**src/rtl/mux4_rr_arbiter.sv**
```systemverilog
`timescale 1ns/1ps
// mux4_rr_arbiter
//   Round-robin arbiter and sequencer for a 4-input select mux. It shares one
//   downstream channel among four requesters using a valid/ready handshake.
//   The grant is held for at most MAX_BURST accepted beats. After that the
//   grant rotates, so one requester cannot starve the others.
//
// Ports
//   clk        rising-edge clock
//   rst_n      synchronous active-low reset
//   req[3:0]   per-requester request; req[i] means in_i holds a valid beat
//   in_0..in_3 requester data
//   out_ready  downstream accepts a beat this cycle
//   out_valid  out_data holds a valid beat
//   out_data   selected input data (always driven, in_0 after reset)
//   select     registered mux select (index of the granted requester)
//   grant      registered one-hot grant; zero when idle
//   ack        per-requester beat accept (grant qualified by transfer)
//   busy       high while a requester holds the grant
module mux4_rr_arbiter #(
  parameter int unsigned WIDTH     = 32,
  parameter int unsigned MAX_BURST = 4    // legal range 1..15
) (
  input  logic             clk,
  input  logic             rst_n,
  input  logic [3:0]       req,
  input  logic [WIDTH-1:0] in_0,
  input  logic [WIDTH-1:0] in_1,
  input  logic [WIDTH-1:0] in_2,
  input  logic [WIDTH-1:0] in_3,
  input  logic             out_ready,
  output logic             out_valid,
  output logic [WIDTH-1:0] out_data,
  output logic [1:0]       select,
  output logic [3:0]       grant,
  output logic [3:0]       ack,
  output logic             busy
);

  typedef enum logic {
    IDLE  = 1'b0,
    GRANT = 1'b1
  } state_t;

  localparam logic [3:0] LAST_BEAT = 4'(MAX_BURST - 1);

  state_t     state, state_n;
  logic [3:0] grant_n;
  logic [1:0] select_n;
  logic [1:0] ptr, ptr_n;
  logic [3:0] beat_cnt, beat_cnt_n;

  logic       transfer;
  logic       withdraw;
  logic       burst_end;
  logic       rel;
  logic [3:0] rearb_req;
  logic [1:0] owner_n;

  // First index with a set request, searching p, p+1, p+2, p+3 (mod 4).
  function automatic logic [1:0] pick(input logic [3:0] r, input logic [1:0] p);
    logic [1:0] idx;
    logic       found;
    pick  = p;
    found = 1'b0;
    for (int unsigned k = 0; k < 4; k++) begin
      idx = p + k[1:0];
      if (!found && r[idx]) begin
        pick  = idx;
        found = 1'b1;
      end
    end
  endfunction

  function automatic logic [3:0] onehot(input logic [1:0] i);
    onehot = 4'b0001 << i;
  endfunction

  // State register
  always_ff @(posedge clk) begin
    if (!rst_n) begin
      state    <= IDLE;
      grant    <= '0;
      select   <= '0;
      ptr      <= '0;
      beat_cnt <= '0;
    end else begin
      state    <= state_n;
      grant    <= grant_n;
      select   <= select_n;
      ptr      <= ptr_n;
      beat_cnt <= beat_cnt_n;
    end
  end

  // Next-state logic. A release re-arbitrates in the same cycle, so a
  // waiting requester gets the channel without an idle bubble. On a
  // withdrawal, the old owner's bit is masked out of the new arbitration.
  // On a burst end it is not masked, so the old owner wins again only when
  // it is the sole requester.
  always_comb begin
    state_n    = state;
    grant_n    = grant;
    select_n   = select;
    ptr_n      = ptr;
    beat_cnt_n = beat_cnt;
    withdraw   = 1'b0;
    burst_end  = 1'b0;
    rel        = 1'b0;
    rearb_req  = '0;
    owner_n    = select;

    case (state)
      IDLE: begin
        if (req != '0) begin
          owner_n    = pick(req, ptr);
          state_n    = GRANT;
          grant_n    = onehot(owner_n);
          select_n   = owner_n;
          beat_cnt_n = '0;
        end
      end

      GRANT: begin
        withdraw  = ~req[select];
        burst_end = transfer && (beat_cnt == LAST_BEAT);
        rel       = withdraw || burst_end;
        if (rel) begin
          ptr_n      = select + 2'd1;
          beat_cnt_n = '0;
          rearb_req  = withdraw ? (req & ~onehot(select)) : req;
          if (rearb_req != '0) begin
            owner_n  = pick(rearb_req, select + 2'd1);
            grant_n  = onehot(owner_n);
            select_n = owner_n;
          end else begin
            // select keeps the last owner, so out_data stays put while idle
            state_n = IDLE;
            grant_n = '0;
          end
        end else if (transfer) begin
          beat_cnt_n = beat_cnt + 4'd1;
        end
      end

      default: state_n = IDLE;
    endcase
  end

  // Outputs: the datapath and handshake are combinational off registered state
  always_comb begin
    busy      = (state == GRANT);
    out_valid = busy && req[select];
    transfer  = out_valid && out_ready;
    ack       = grant & {4{transfer}};
    case (select)
      2'd0:    out_data = in_0;
      2'd1:    out_data = in_1;
      2'd2:    out_data = in_2;
      default: out_data = in_3;
    endcase
  end

endmodule

```
**config.mk**
```make
export PLATFORM = ihp-sg13g2
export DESIGN_NAME = mux4_rr_arbiter
export DESIGN_NICKNAME = d
export VERILOG_FILES = /design/src/rtl/mux4_rr_arbiter.sv
export SDC_FILE = /design/constraint.sdc
export NUM_CORES = 1
export LEC_CHECK = 0
export BUFFER_PORTS_ARGS = -buffer_cell sg13g2_buf_2
export CORE_UTILIZATION = 36
export DETAILED_ROUTE_END_ITERATION = 10
export GPL_ROUTABILITY_DRIVEN = 0
export PLACE_DENSITY = 0.76
export SETUP_SLACK_MARGIN = 0.05
export SYNTH_ARGS = -nofsm -noshare
export SYNTH_HDL_FRONTEND = slang
export SYNTH_SLANG_ARGS = --single-unit
```
**constraint.sdc**
```tcl
create_clock -name clk -period 1.2 [get_ports clk]
set_input_delay 0.12 -clock clk [delete_from_list [all_inputs] [get_ports clk]]
set_output_delay 0.12 -clock clk [all_outputs]
set_load 0.01 [all_outputs]
```
# Yosys cells after proc, flatten, opt, wreduce, memory -nomap -nowiden
# Index checks and enable logic that the tools add are counted.
# word_totals
ramBits,0
ff_bits,13
output_inout_bits,44
memories,0
latch_bits,0
romBits,0
# classes
order_cmp,9
bitwise_logic,5
n_reduce_logical,23
eq_ne,7
mul,0
n_shift,3
n_mux,68
div,0
n_addsub,8
# op_table
op,count
$pmux W32 S3,1
$mux W1,33
$mux W2,14
$mux W4,7
$lt A2 B3 Y1 const B,9
$bmux W1 S2,9
$pmux W4 S2,2
$shl A1 B2 Y4 const A,3
$logic_and A1 B1 Y1,9
$add A2 B2 Y2 const B,4
$and A4 B4 Y4,2
$reduce_bool A4 Y1,2
$add A2 B1 Y2 const B,3
$logic_not A1 Y1,6
$reduce_and A2 Y1,3
$add A4 B1 Y4 const B,1
$eq A4 B2 Y1 const B,1
$ne A2 B1 Y1 const B,2
$not A4 Y4,1
$pmux W2 S2,1
$ne A3 B1 Y1 const B,1
$reduce_and A3 Y1,1
$eq A2 B1 Y1 const B,1
$eq A2 B2 Y1 const B,1
5 further kinds,6

# Longest topological paths before layout
# Gate-level depths: netlist of run 1.
# depth
depth_word,32
ltp_mapped,8
ltp_nobuf,6

# Worst setup path after synthesis of run 1
# Ideal clock, no wire load.
# synth_path
kind,register to register
from,register select[0]
to,register beat_cnt[3]
n_path_buf,1
t_arrival_ns,1.046
slack_ns,0.033
period_less_slack_ns,1.167
stages_incl_launch_ff,8
t_required_ns,1.079
path_cell_list,dfrbpq_1 -> mux4_1 -> and2_1 -> buf_4 -> a21oi_2 -> nand4_1 -> xor2_1 -> nor2_1
# synth_via
elab_chain_cells,8
word_cells_on_any_way,11
cone_classes,eq/ne: 1; mux: 4; bitwise: 1; reduce/logical: 5
# synth_rtl
item,line_no,source
"start, declared",34,"output logic [1:0] select,"
"start signal, assigned",90,select <= select_n;
$bmux W1 S2 (*),153,out_valid = busy && req[select];
$mux W1 (implied by the code) (*),153,
$logic_and A1 B1 Y1 (*),153,
named net out_valid,32,"output logic out_valid,"
$logic_and A1 B1 Y1 (*),154,transfer = out_valid && out_ready;
$logic_and A1 B1 Y1,126,burst_end = transfer && (beat_cnt == LAST_BEAT);
$logic_or A1 B1 Y1,127,rel = withdraw || burst_end;
$mux W4 or $ne A3 B1 Y1 (tied branches),n/a,
$pmux W4 S2 or $reduce_and A2 Y1 (tied branches),n/a,
"end signal, assigned",92,beat_cnt <= beat_cnt_n;
"end, declared",51,"logic [3:0] beat_cnt, beat_cnt_n;"
# The timed path passes the listed nets; every way through them passes the cells marked *. The select of a mux whose other input is x is not followed.
# A chain may end at the register's enable or synchronous reset.

# Final worst setup path of run 1
# layout_path
from,register select[0]
to,register beat_cnt[3]
# layout_via
elab_chain_cells,8
word_cells_on_any_way,11
cone_classes,eq/ne: 1; mux: 4; bitwise: 1; reduce/logical: 5
# layout_rtl
item,line_no
$bmux W1 S2 (*),"125, 153"
$mux W1 (implied by the code) (*),"125, 153"
$logic_and A1 B1 Y1,153
$logic_and A1 B1 Y1,154
$logic_and A1 B1 Y1,126
$logic_or A1 B1 Y1,127
$mux W4 or $ne A3 B1 Y1 (tied branches),n/a
$pmux W4 S2 or $reduce_and A2 Y1 (tied branches),n/a
# Every way passes the cells marked *; elsewhere a longest branch is shown, timed or not. The select of a mux whose other input is x is not followed.

==> flow_metrics.env, run 1 <==
export IMPL_status="completed"
export IMPL_yosysWarningCount=1
export IMPL_final_max_slew_viol_count=0
export IMPL_portBuffers=178
export IMPL_design_area_sq_um=5080
export IMPL_powerDensity_nw_per_um2=396
export IMPL_place_hpwl_mm=10.5
export IMPL_drt_iter0_markers=146
export IMPL_drc=0
export IMPL_relSlewSlack_pct=90.0
export IMPL_clock_latency_ps=180
export IMPL_grt_pass1_wl_mm=16.6
export IMPL_grt_max_degree=9
export IMPL_clockBufferDepth=2
export IMPL_wl_per_cell_microns=31.2
export IMPL_synth_top_cell_area_share_pct=42.1
export IMPL_total_leakage_power_nw=216
export IMPL_hold_violations=0
export IMPL_max_freq_mhz=846
export IMPL_synth_area_top_cells="mux4_1 42%, dfrbpq_1 21%, a21oi_1 4.0%"
export IMPL_critPathArrivalTime_ps=1240
export IMPL_vdd_ir_drop_max_v=0.00344
export IMPL_wl_mm=11.8
export IMPL_ioPinCount=179
export IMPL_rows=23
export IMPL_drive_above_1_share_pct=55.7
export IMPL_avgSynthCellArea_sq_um=18.7
export IMPL_nWellTaps=0
export IMPL_hp_class="input pin to register"
export IMPL_via_per_inst=5.55
export IMPL_num_nets_final=515
export IMPL_synth_area_sq_um=2980
export IMPL_start_util_pct=37.8
export IMPL_grt_pass1_vias=2045
export IMPL_grt_usage_pct=9.45
export IMPL_finalSetupTns_ps=0
export IMPL_critPathRequiredTime_ps=1260
export IMPL_cts_root_buf="buf_4"
export IMPL_antenna_found_initial=0
export IMPL_synth_cell_types=31
export IMPL_crit_path_max_fanout=4
export IMPL_grt_setup_unrepaired="yes"
export IMPL_final_antenna_net_count=0
export IMPL_syn_inst=160
export IMPL_dieArea_sq_um=15900
export IMPL_diodes=0
export IMPL_synth_seq_cells=13
export IMPL_layout_commonest_cell="buf_2"
export IMPL_area_growth_pct=70.1
export IMPL_clk_pin_slew_worst_paths_ps=50
export IMPL_setup_worst_path_end_class="register"
export IMPL_maxCapViolCount=0
export IMPL_crit_path_start_kind="register"
export IMPL_min_period_ps=1180
export IMPL_layout_common_cells="185 x buf_2, 33 x mux4_1, 20 x buf_1"
export IMPL_cts_buffers=3
export IMPL_hold_buffers=0
export IMPL_core_region_area_sq_um=7890
export IMPL_hold_ws_ps=144
export IMPL_ctsHtreeMaxLevel=1
export IMPL_worst_slew_pin_slew_ps=251
export IMPL_vias=2103
export IMPL_path_class="register to register"
export IMPL_finClkSkew_ps=4.92
export IMPL_period_share_pct=98.5
export IMPL_drv_fanout=0
export IMPL_cts_sinks=13
export IMPL_final_setup_viol_count=0
export IMPL_grt_overflow=0
export IMPL_synth_seq_area_share_pct=21.3
export IMPL_tritoncts="built"
export IMPL_fp_dieH_microns=126
export IMPL_synth_largest_area_cell="mux4_1"
export IMPL_fin_util_pct=64.4
export IMPL_placed_cell_area_sq_um=4780
export IMPL_die_w_microns=126
export IMPL_drtPass1Iterations=4
==> layout make-up <==
| type | instances | area [sq um] |
|---|---|---|
| clock buffer | 3 | 43.5 |
| multi-input combinational | 129 | 2210 |
| timing repair buffer | 214 | 2050 |
| sequential | 13 | 642 |
| fill | 419 | 2810 |
| inverter | 6 | 32.7 |
| clock inverter | 1 | 5.44 |
| tie | 13 | 94.3 |
==> routing by layer <==
metal | global-route usage (%) | wire [microns] | vias up
Metal5 | 0 | 0 | -
Metal3 | 15.1 | 5530 | 60
Metal1 | - | - | 1094
Metal4 | 0.0599 | 275 | 0
Metal2 | 23.6 | 6030 | 949
==> worst max-delay path, cell delays in order (launching register included) <==
cell and delay [ps]:
dfrbpq_2 210, mux4_1 250, and2_2 120, buf_1 80, a21oi_2 100, nand4_1 130, xor2_1 130, nor2_1 50
==> registers in the layout, indices dropped and copies added, names as in the netlist <==
signal	count
beat_cnt	4
grant	4
ptr	2
select	2
busy	1
==> power breakdown <==
| part | internal [mW] | switching (mW) |
|---|---|---|
| clock | 0.0950 | 0.0992 |
| combinational | 0.705 | 0.454 |
| sequential | 0.638 | 0.0211 |
==> Yosys cell counts (all sizes together) <==
master	n
mux4	33
nor2	16
a21oi	14
dfrbpq	13
buf	11
o21ai	11
a21o	7
and2	7
nor2b	7
inv	6
nand2	6
nand2b	4
nand3	4
nor3	4
or2	3
xor2	3
nand4	2
nor4	2
a221oi	1
a22oi	1
and3	1
nand3b	1
or4	1
tiehi	1
xnor2	1
==> stage by stage <==
stage / cells / power, mW / setup slack, ps
global route: 379 / 2.10 / -42.1
detailed placement: 360 / 1.74 / 24.7
CTS: 371 / 1.98 / 23.0
global placement: 360 / 1.72 / 58.9
finish: 379 / 2.01 / 17.5
floorplan: 172 / 1.30 / 81.6
==> what timing repair did <==
| item | 4_1_cts | 5_1_grt |
|---|---|---|
| resized for setup | 16 | 10 |
| endpoints found under the setup margin | 36 | 42 |
| pin swaps | 3 | 7 |
| setup buffers | 7 | 9 |
==> cell families (layout without fill, tap and decap cells) <==
| group | after synthesis | in the layout | share of synthesized area, % |
|---|---|---|---|
| flops | 13 | 13 | 21.3 |
| other cells | 1 | 13 | 0.243 |
| buf+inv | 17 | 224 | 5.29 |
| compound gates | 34 | 34 | 11.6 |
| xor+xnor | 4 | 4 | 1.95 |
| simple gates | 58 | 58 | 17.4 |
| mux | 33 | 33 | 42.1 |
==> path summary, 6_finish.rpt <==
| path | endpoint | cells after the start | start | slack (ps) |
|---|---|---|---|---|
| setup reg to reg | beat_cnt[3]$_SDFFE_PN0P_ | 7 | select[0]$_SDFFE_PN0P_ | 20 |
| setup / recovery | beat_cnt[3]$_SDFFE_PN0P_ | 7 | select[0]$_SDFFE_PN0P_ | 20 |
| hold reg to reg | grant[0]$_SDFFE_PN0P_ | 2 | grant[0]$_SDFFE_PN0P_ | 330 |
| hold / removal | grant[1]$_SDFFE_PN0P_ | 3 | rst_n | 140 |
(Power assumes the default switching activity.)
==> run 2, diff against run 1 <==
--- a/config.mk
+++ b/config.mk
@@ -9,6 +9,7 @@
 export CORE_UTILIZATION = 36
 export DETAILED_ROUTE_END_ITERATION = 10
 export GPL_ROUTABILITY_DRIVEN = 0
+export MAX_ROUTING_LAYER = Metal4
 export PLACE_DENSITY = 0.76
 export SETUP_SLACK_MARGIN = 0.05
 export SYNTH_ARGS = -nofsm -noshare
==> run 2 against run 1 <==
- maximum frequency is 0.24% lower
- largest cell class unchanged
- via count grew 0.43%
- non-clock buffer count unchanged
- clock power hardly changed
- clock skew shrank 1.1 ps
- sequential power is essentially flat
- worst hold slack improved by 1.8 ps
- worst setup slack lost 2.9 ps
- first-iteration DRC count up 22%
- largest power group unchanged
- total power shrank 0.14%
- core utilization unchanged
- critical path depth did not move
==> flow_metrics.env, run 2 (same netlist as run 1, synthesis figures left out) <==
export IMPL_ioPinCount=179
export IMPL_layout_commonest_cell="buf_2"
export IMPL_vias=2112
export IMPL_maxCapViolCount=0
export IMPL_clock_latency_ps=180
export IMPL_wl_metal2_mm=6.04
export IMPL_critPathMaxStageDelay_ps=250
export IMPL_clockBufferDepth=2
export IMPL_place_hpwl_mm=10.5
export IMPL_reg2reg_slack_ps=10
export IMPL_max_freq_mhz=844
export IMPL_area_growth_pct=70.1
export IMPL_final_max_slew_viol_count=0
export IMPL_critPathRequiredTime_ps=1260
export IMPL_worstPathCellList="mux4_1 -> and2_2 -> buf_1 -> a21oi_2 -> nand4_1 -> xor2_1 -> nor2_1"
export IMPL_min_period_ps=1190
export IMPL_grt_usage_pct=13.2
export IMPL_cts_sinks=13
export IMPL_start_util_pct=37.8
export IMPL_grt_pass1_vias=2065
export IMPL_relSlewSlack_pct=90.0
export IMPL_num_nets_final=515
export IMPL_grt_overflow=0
export IMPL_wl_metal4_microns=286
export IMPL_worstSetupStartpoint="select[0]$_SDFFE_PN0P_"
export IMPL_r2r_end="beat_cnt[3]$_SDFFE_PN0P_"
export IMPL_hold_path_endpoint="grant[1]$_SDFFE_PN0P_"
export IMPL_drt_iter0_markers=178
export IMPL_grt_setup_unrepaired="yes"
export IMPL_clk_pin_slew_worst_paths_ps=50
export IMPL_drc=0
export IMPL_final_setup_viol_count=0
export IMPL_hold_violations=0
export IMPL_reg_top3="beat_cnt (4), grant (4)"
export IMPL_hp_class="input pin to register"
export IMPL_reg2reg_from="select[0]$_SDFFE_PN0P_"
export IMPL_fp_dieH_microns=126
export IMPL_core_region_area_sq_um=7890
export IMPL_nWellTaps=0
export IMPL_hp_start="rst_n"
export IMPL_die_w_microns=126
export IMPL_layout_common_cells="185 x buf_2, 33 x mux4_1, 20 x buf_1"
export IMPL_drtPass1Iterations=4
export IMPL_hold_buffers=0
export IMPL_worst_slew_pin_slew_ps=251
export IMPL_diodes=0
export IMPL_crit_path_max_fanout=4
export IMPL_cts_root_buf="buf_4"
export IMPL_status="completed"
export IMPL_reg2reg_depth=7
export IMPL_grt_pass1_wl_mm=16.6
export IMPL_slowest_stage="mux4_1"
export IMPL_crit_path_start_kind="register"
export IMPL_tritoncts="built"
export IMPL_dieArea_sq_um=15900
export IMPL_finalSetupTns_ps=0
export IMPL_path_class="register to register"
export IMPL_antenna_found_initial=0
export IMPL_drive_above_1_share_pct=55.7
export IMPL_wl_per_cell_microns=31.2
export IMPL_period_share_pct=98.8
export IMPL_critPathArrivalTime_ps=1240
export IMPL_wl_mm=11.8
export IMPL_rows=23
export IMPL_power_mw=2.01
export IMPL_drv_fanout=0
export IMPL_setup_worst_path_end_class="register"
export IMPL_metal3_length_mm=5.51
export IMPL_total_leakage_power_nw=216
export IMPL_finClkSkew_ps=3.82
export IMPL_ctsHtreeMaxLevel=1
export IMPL_vdd_ir_drop_max_v=0.00345
export IMPL_cts_buffers=3
export IMPL_final_antenna_net_count=0
export IMPL_path_delay_family="simple AND/OR/NAND/NOR gates"
export IMPL_min_delay_path_depth=3
export IMPL_via_per_inst=5.57
export IMPL_cp_num_buf_inv=1
export IMPL_portBuffers=178
export IMPL_grt_max_degree=9
export IMPL_powerDensity_nw_per_um2=396
[run 2: what timing repair did]
| item | CTS | global route |
|---|---|---|
| setup buffers | 7 | 9 |
| pin swaps | 3 | 7 |
| endpoints found under the setup margin | 36 | 42 |
| resized for setup | 16 | 10 |
[run 2: worst reg2reg max path, stage delays in order, from the launching register on]
cell      delay, ps
dfrbpq_2        210
mux4_1          250
and2_2          120
buf_1            80
a21oi_2         100
nand4_1         130
xor2_1          130
nor2_1           50
[run 2: per-layer routing]
metal / share of wire, % / GRT usage (%) / vias to the layer above
Metal2: 51 / 23.7 / 955
Metal5: 0 / - / -
Metal3: 47 / 15.1 / 63
Metal1: - / - / 1094
Metal4: 2.4 / 0.0599 / 0
[run 2: stage by stage]
step	hold WS [ps]	std cells	worst slack, ps	util [%]	cell area (sq um)
finish	146	379	14.6	64.4	5080
global route	162	379	-41.9	64.4	5080
CTS	143	371	23.0	63.0	4970
detailed placement	314	360	24.7	60.6	4780
global placement	316	360	58.9	60.6	4780
floorplan	207	172	81.6	-	3070
[run 2: cell type report]
| class | count | area, sq um |
|---|---|---|
| Timing Repair Buffer | 214 | 2050 |
| Clock inverter | 1 | 5.44 |
| Sequential cell | 13 | 642 |
| Tie cell | 13 | 94.3 |
| Inverter | 6 | 32.7 |
| Multi-Input combinational cell | 129 | 2210 |
| Clock buffer | 3 | 43.5 |
| Fill cell | 419 | 2810 |
[run 2: worst max-delay path by stage]
stage | depth (start not counted) | slack [ps] | endpoint
2_1_floorplan | 3 | 80 | out_data[21]
3_3_place_gp | 6 | 60 | beat_cnt[3]$_SDFFE_PN0P_
3_5_place_dp | 6 | 20 | beat_cnt[3]$_SDFFE_PN0P_
4_1_cts | 5 | 20 | ack[0]
5_1_grt | 7 | -40 | beat_cnt[3]$_SDFFE_PN0P_
6_report | 7 | 10 | beat_cnt[3]$_SDFFE_PN0P_
[run 2: power breakdown]
group | switching, mW | total [mW] | internal [mW]
clock network | 0.0970 | 0.192 | 0.0949
logic | 0.453 | 1.16 | 0.705
registers | 0.0209 | 0.659 | 0.638
==> run 3, diff against run 2 <==
--- a/config.mk
+++ b/config.mk
@@ -6,6 +6,7 @@
 export NUM_CORES = 1
 export LEC_CHECK = 0
 export BUFFER_PORTS_ARGS = -buffer_cell sg13g2_buf_2
+export CORE_ASPECT_RATIO = 1.1
 export CORE_UTILIZATION = 36
 export DETAILED_ROUTE_END_ITERATION = 10
 export GPL_ROUTABILITY_DRIVEN = 0
==> run 3 against run 2 <==
- clock power hardly changed
- worst hold slack better by 4.7 ps
- largest cell class unchanged
- critical endpoint is now ack[0]
- non-clock buffer count did not move
- worst setup slack lost 5.8 ps
- maximum frequency decreased by 0.49%
- register-to-register slack barely moved
- highest routed layer unchanged
- die area about the same
- count of clock-buffer cells in the layout is the same
- sequential power barely moved
==> flow_metrics.env, run 3 (same netlist as run 1, synthesis figures left out) <==
export IMPL_vdd_ir_drop_max_v=0.00477
export IMPL_setup_worst_path_end_class="primary output"
export IMPL_dieArea_sq_um=15900
export IMPL_design_area_sq_um=5080
export IMPL_grt_pass1_wl_mm=16.0
export IMPL_clockBufferDepth=2
export IMPL_hp_start="rst_n"
export IMPL_die_w_microns=122
export IMPL_hp_class="input pin to register"
export IMPL_finalWorstSetupSlack_ps=8.80
export IMPL_drive_above_1_share_pct=54.9
export IMPL_finClkSkew_ps=4.69
export IMPL_clock_latency_ps=180
export IMPL_portBuffers=178
export IMPL_rows=24
export IMPL_cts_sinks=13
export IMPL_status="completed"
export IMPL_ioPinCount=179
export IMPL_powerDensity_nw_per_um2=395
export IMPL_cts_root_buf="buf_4"
export IMPL_vias=2093
export IMPL_layout_commonest_cell="buf_2"
export IMPL_final_antenna_net_count=0
export IMPL_nWellTaps=0
export IMPL_grt_max_degree=9
export IMPL_final_setup_viol_count=0
export IMPL_layout_common_cells="182 x buf_2, 33 x mux4_1, 20 x buf_1"
export IMPL_drtPass1Iterations=4
export IMPL_hold_buffers=0
export IMPL_grt_setup_unrepaired="yes"
export IMPL_grt_pass1_vias=2027
export IMPL_fp_dieH_microns=131
export IMPL_period_share_pct=99.3
export IMPL_crit_path_start_kind="register"
export IMPL_total_leakage_power_nw=212
export IMPL_area_growth_pct=70.2
export IMPL_place_hpwl_mm=10.7
export IMPL_wl_mm=11.9
export IMPL_relSlewSlack_pct=89.8
export IMPL_diodes=0
export IMPL_post_place_cells=366
export IMPL_start_util_pct=38.1
export IMPL_maxCapViolCount=0
export IMPL_power_mw=2.01
export IMPL_min_delay_path_depth=3
export IMPL_reg2reg_depth=7
export IMPL_critPathArrivalTime_ps=1070
export IMPL_drt_iter0_markers=150
export IMPL_core_region_area_sq_um=7840
export IMPL_placed_cell_area_sq_um=4780
export IMPL_critPathMaxStageDelay_ps=210
export IMPL_hold_violations=0
export IMPL_critPathRequiredTime_ps=1080
export IMPL_reg2reg_from="select[0]$_SDFFE_PN0P_"
export IMPL_final_max_slew_viol_count=0
export IMPL_clk_pin_slew_worst_paths_ps=50
export IMPL_max_freq_mhz=839
export IMPL_wl_per_cell_microns=31.5
export IMPL_grt_overflow=0
export IMPL_worst_slew_pin_slew_ps=257
export IMPL_worstSetupStartpoint="select[0]$_SDFFE_PN0P_"
export IMPL_path_class="register to primary output"
export IMPL_slowest_stage="mux4_1"
export IMPL_min_period_ps=1190
export IMPL_ctsHtreeMaxLevel=1
export IMPL_grt_usage_pct=12.5
export IMPL_reg_top3="beat_cnt (4), grant (4)"
export IMPL_cts_buffers=3
export IMPL_antenna_found_initial=0
export IMPL_num_nets_final=515
export IMPL_crit_path_max_fanout=5
export IMPL_drc=0
export IMPL_place_ws_ps=44.8
export IMPL_final_cells=379
export IMPL_drv_fanout=0
export IMPL_via_per_inst=5.52
export IMPL_tritoncts="built"
export IMPL_worstPathCellList="mux4_1 -> and2_2 -> buf_2 -> and2_2 -> and2_1 -> buf_2"
==> run 3: changes by cell type in the layout (fill, tap and decap cells not counted) <==
cell / delta
buf_4: +1
a21oi_2: -1
dfrbpq_1: +1
buf_2: -3
dfrbpq_2: -1
buf_16: -1
a21o_2: -1
a21oi_1: +1
buf_8: +3
a21o_1: +1
==> run 3: layer usage <==
metal	part of all wire (%)	track usage (%)	up-vias	routed length [microns]
Metal1	-	-	1095	-
Metal2	50	22.5	940	5930
Metal3	48	14.4	58	5730
Metal4	2.4	0.197	0	283
Metal5	0	-	-	0
==> run 3: area by class of cell <==
cell class	count	area, sq um
clock buffer	3	43.5
clock inverter	1	5.44
fill	410	2760
inverter	6	32.7
multi-input combinational	129	2200
sequential	13	640
tie	13	94.3
timing repair buffer	214	2060
==> run 3: path summary, 6_finish.rpt <==
kind                               to  slack (ps)
max                            ack[0]           9
min             grant[2]$_SDFFE_PN0P_         150
max reg2reg  beat_cnt[3]$_SDFFE_PN0P_          20
min reg2reg     grant[0]$_SDFFE_PN0P_         320
==> run 3: stage by stage <==
stage	TNS (ps)	util, %	hold WS [ps]
final	0	64.8	150
after global routing	-444	64.8	147
after CTS	-0.996	63.6	143
after detailed placement	0	61.0	312
after global placement	0	61.0	309
after floorplan	0	-	207
==> run 3: report_power, final <==
group	switching [mW]	internal [mW]
logic	0.453	0.705
clock network	0.0962	0.0949
registers	0.0222	0.637
==> run 3: critical path, delay by kind of cell, from the launching register on <==
family / cells / cell delay, ps
flip-flops: 1 / 200
buffers and inverters: 2 / 150
AND/OR/NAND/NOR: 3 / 320
multiplexers: 1 / 210
==> run 3: repair_timing <==
action	4_1_cts	5_1_grt
endpoints found under the hold margin	0	0
endpoints found under the setup margin	34	42
setup buffers	3	6
resized for setup	24	8
pin swaps	7	3
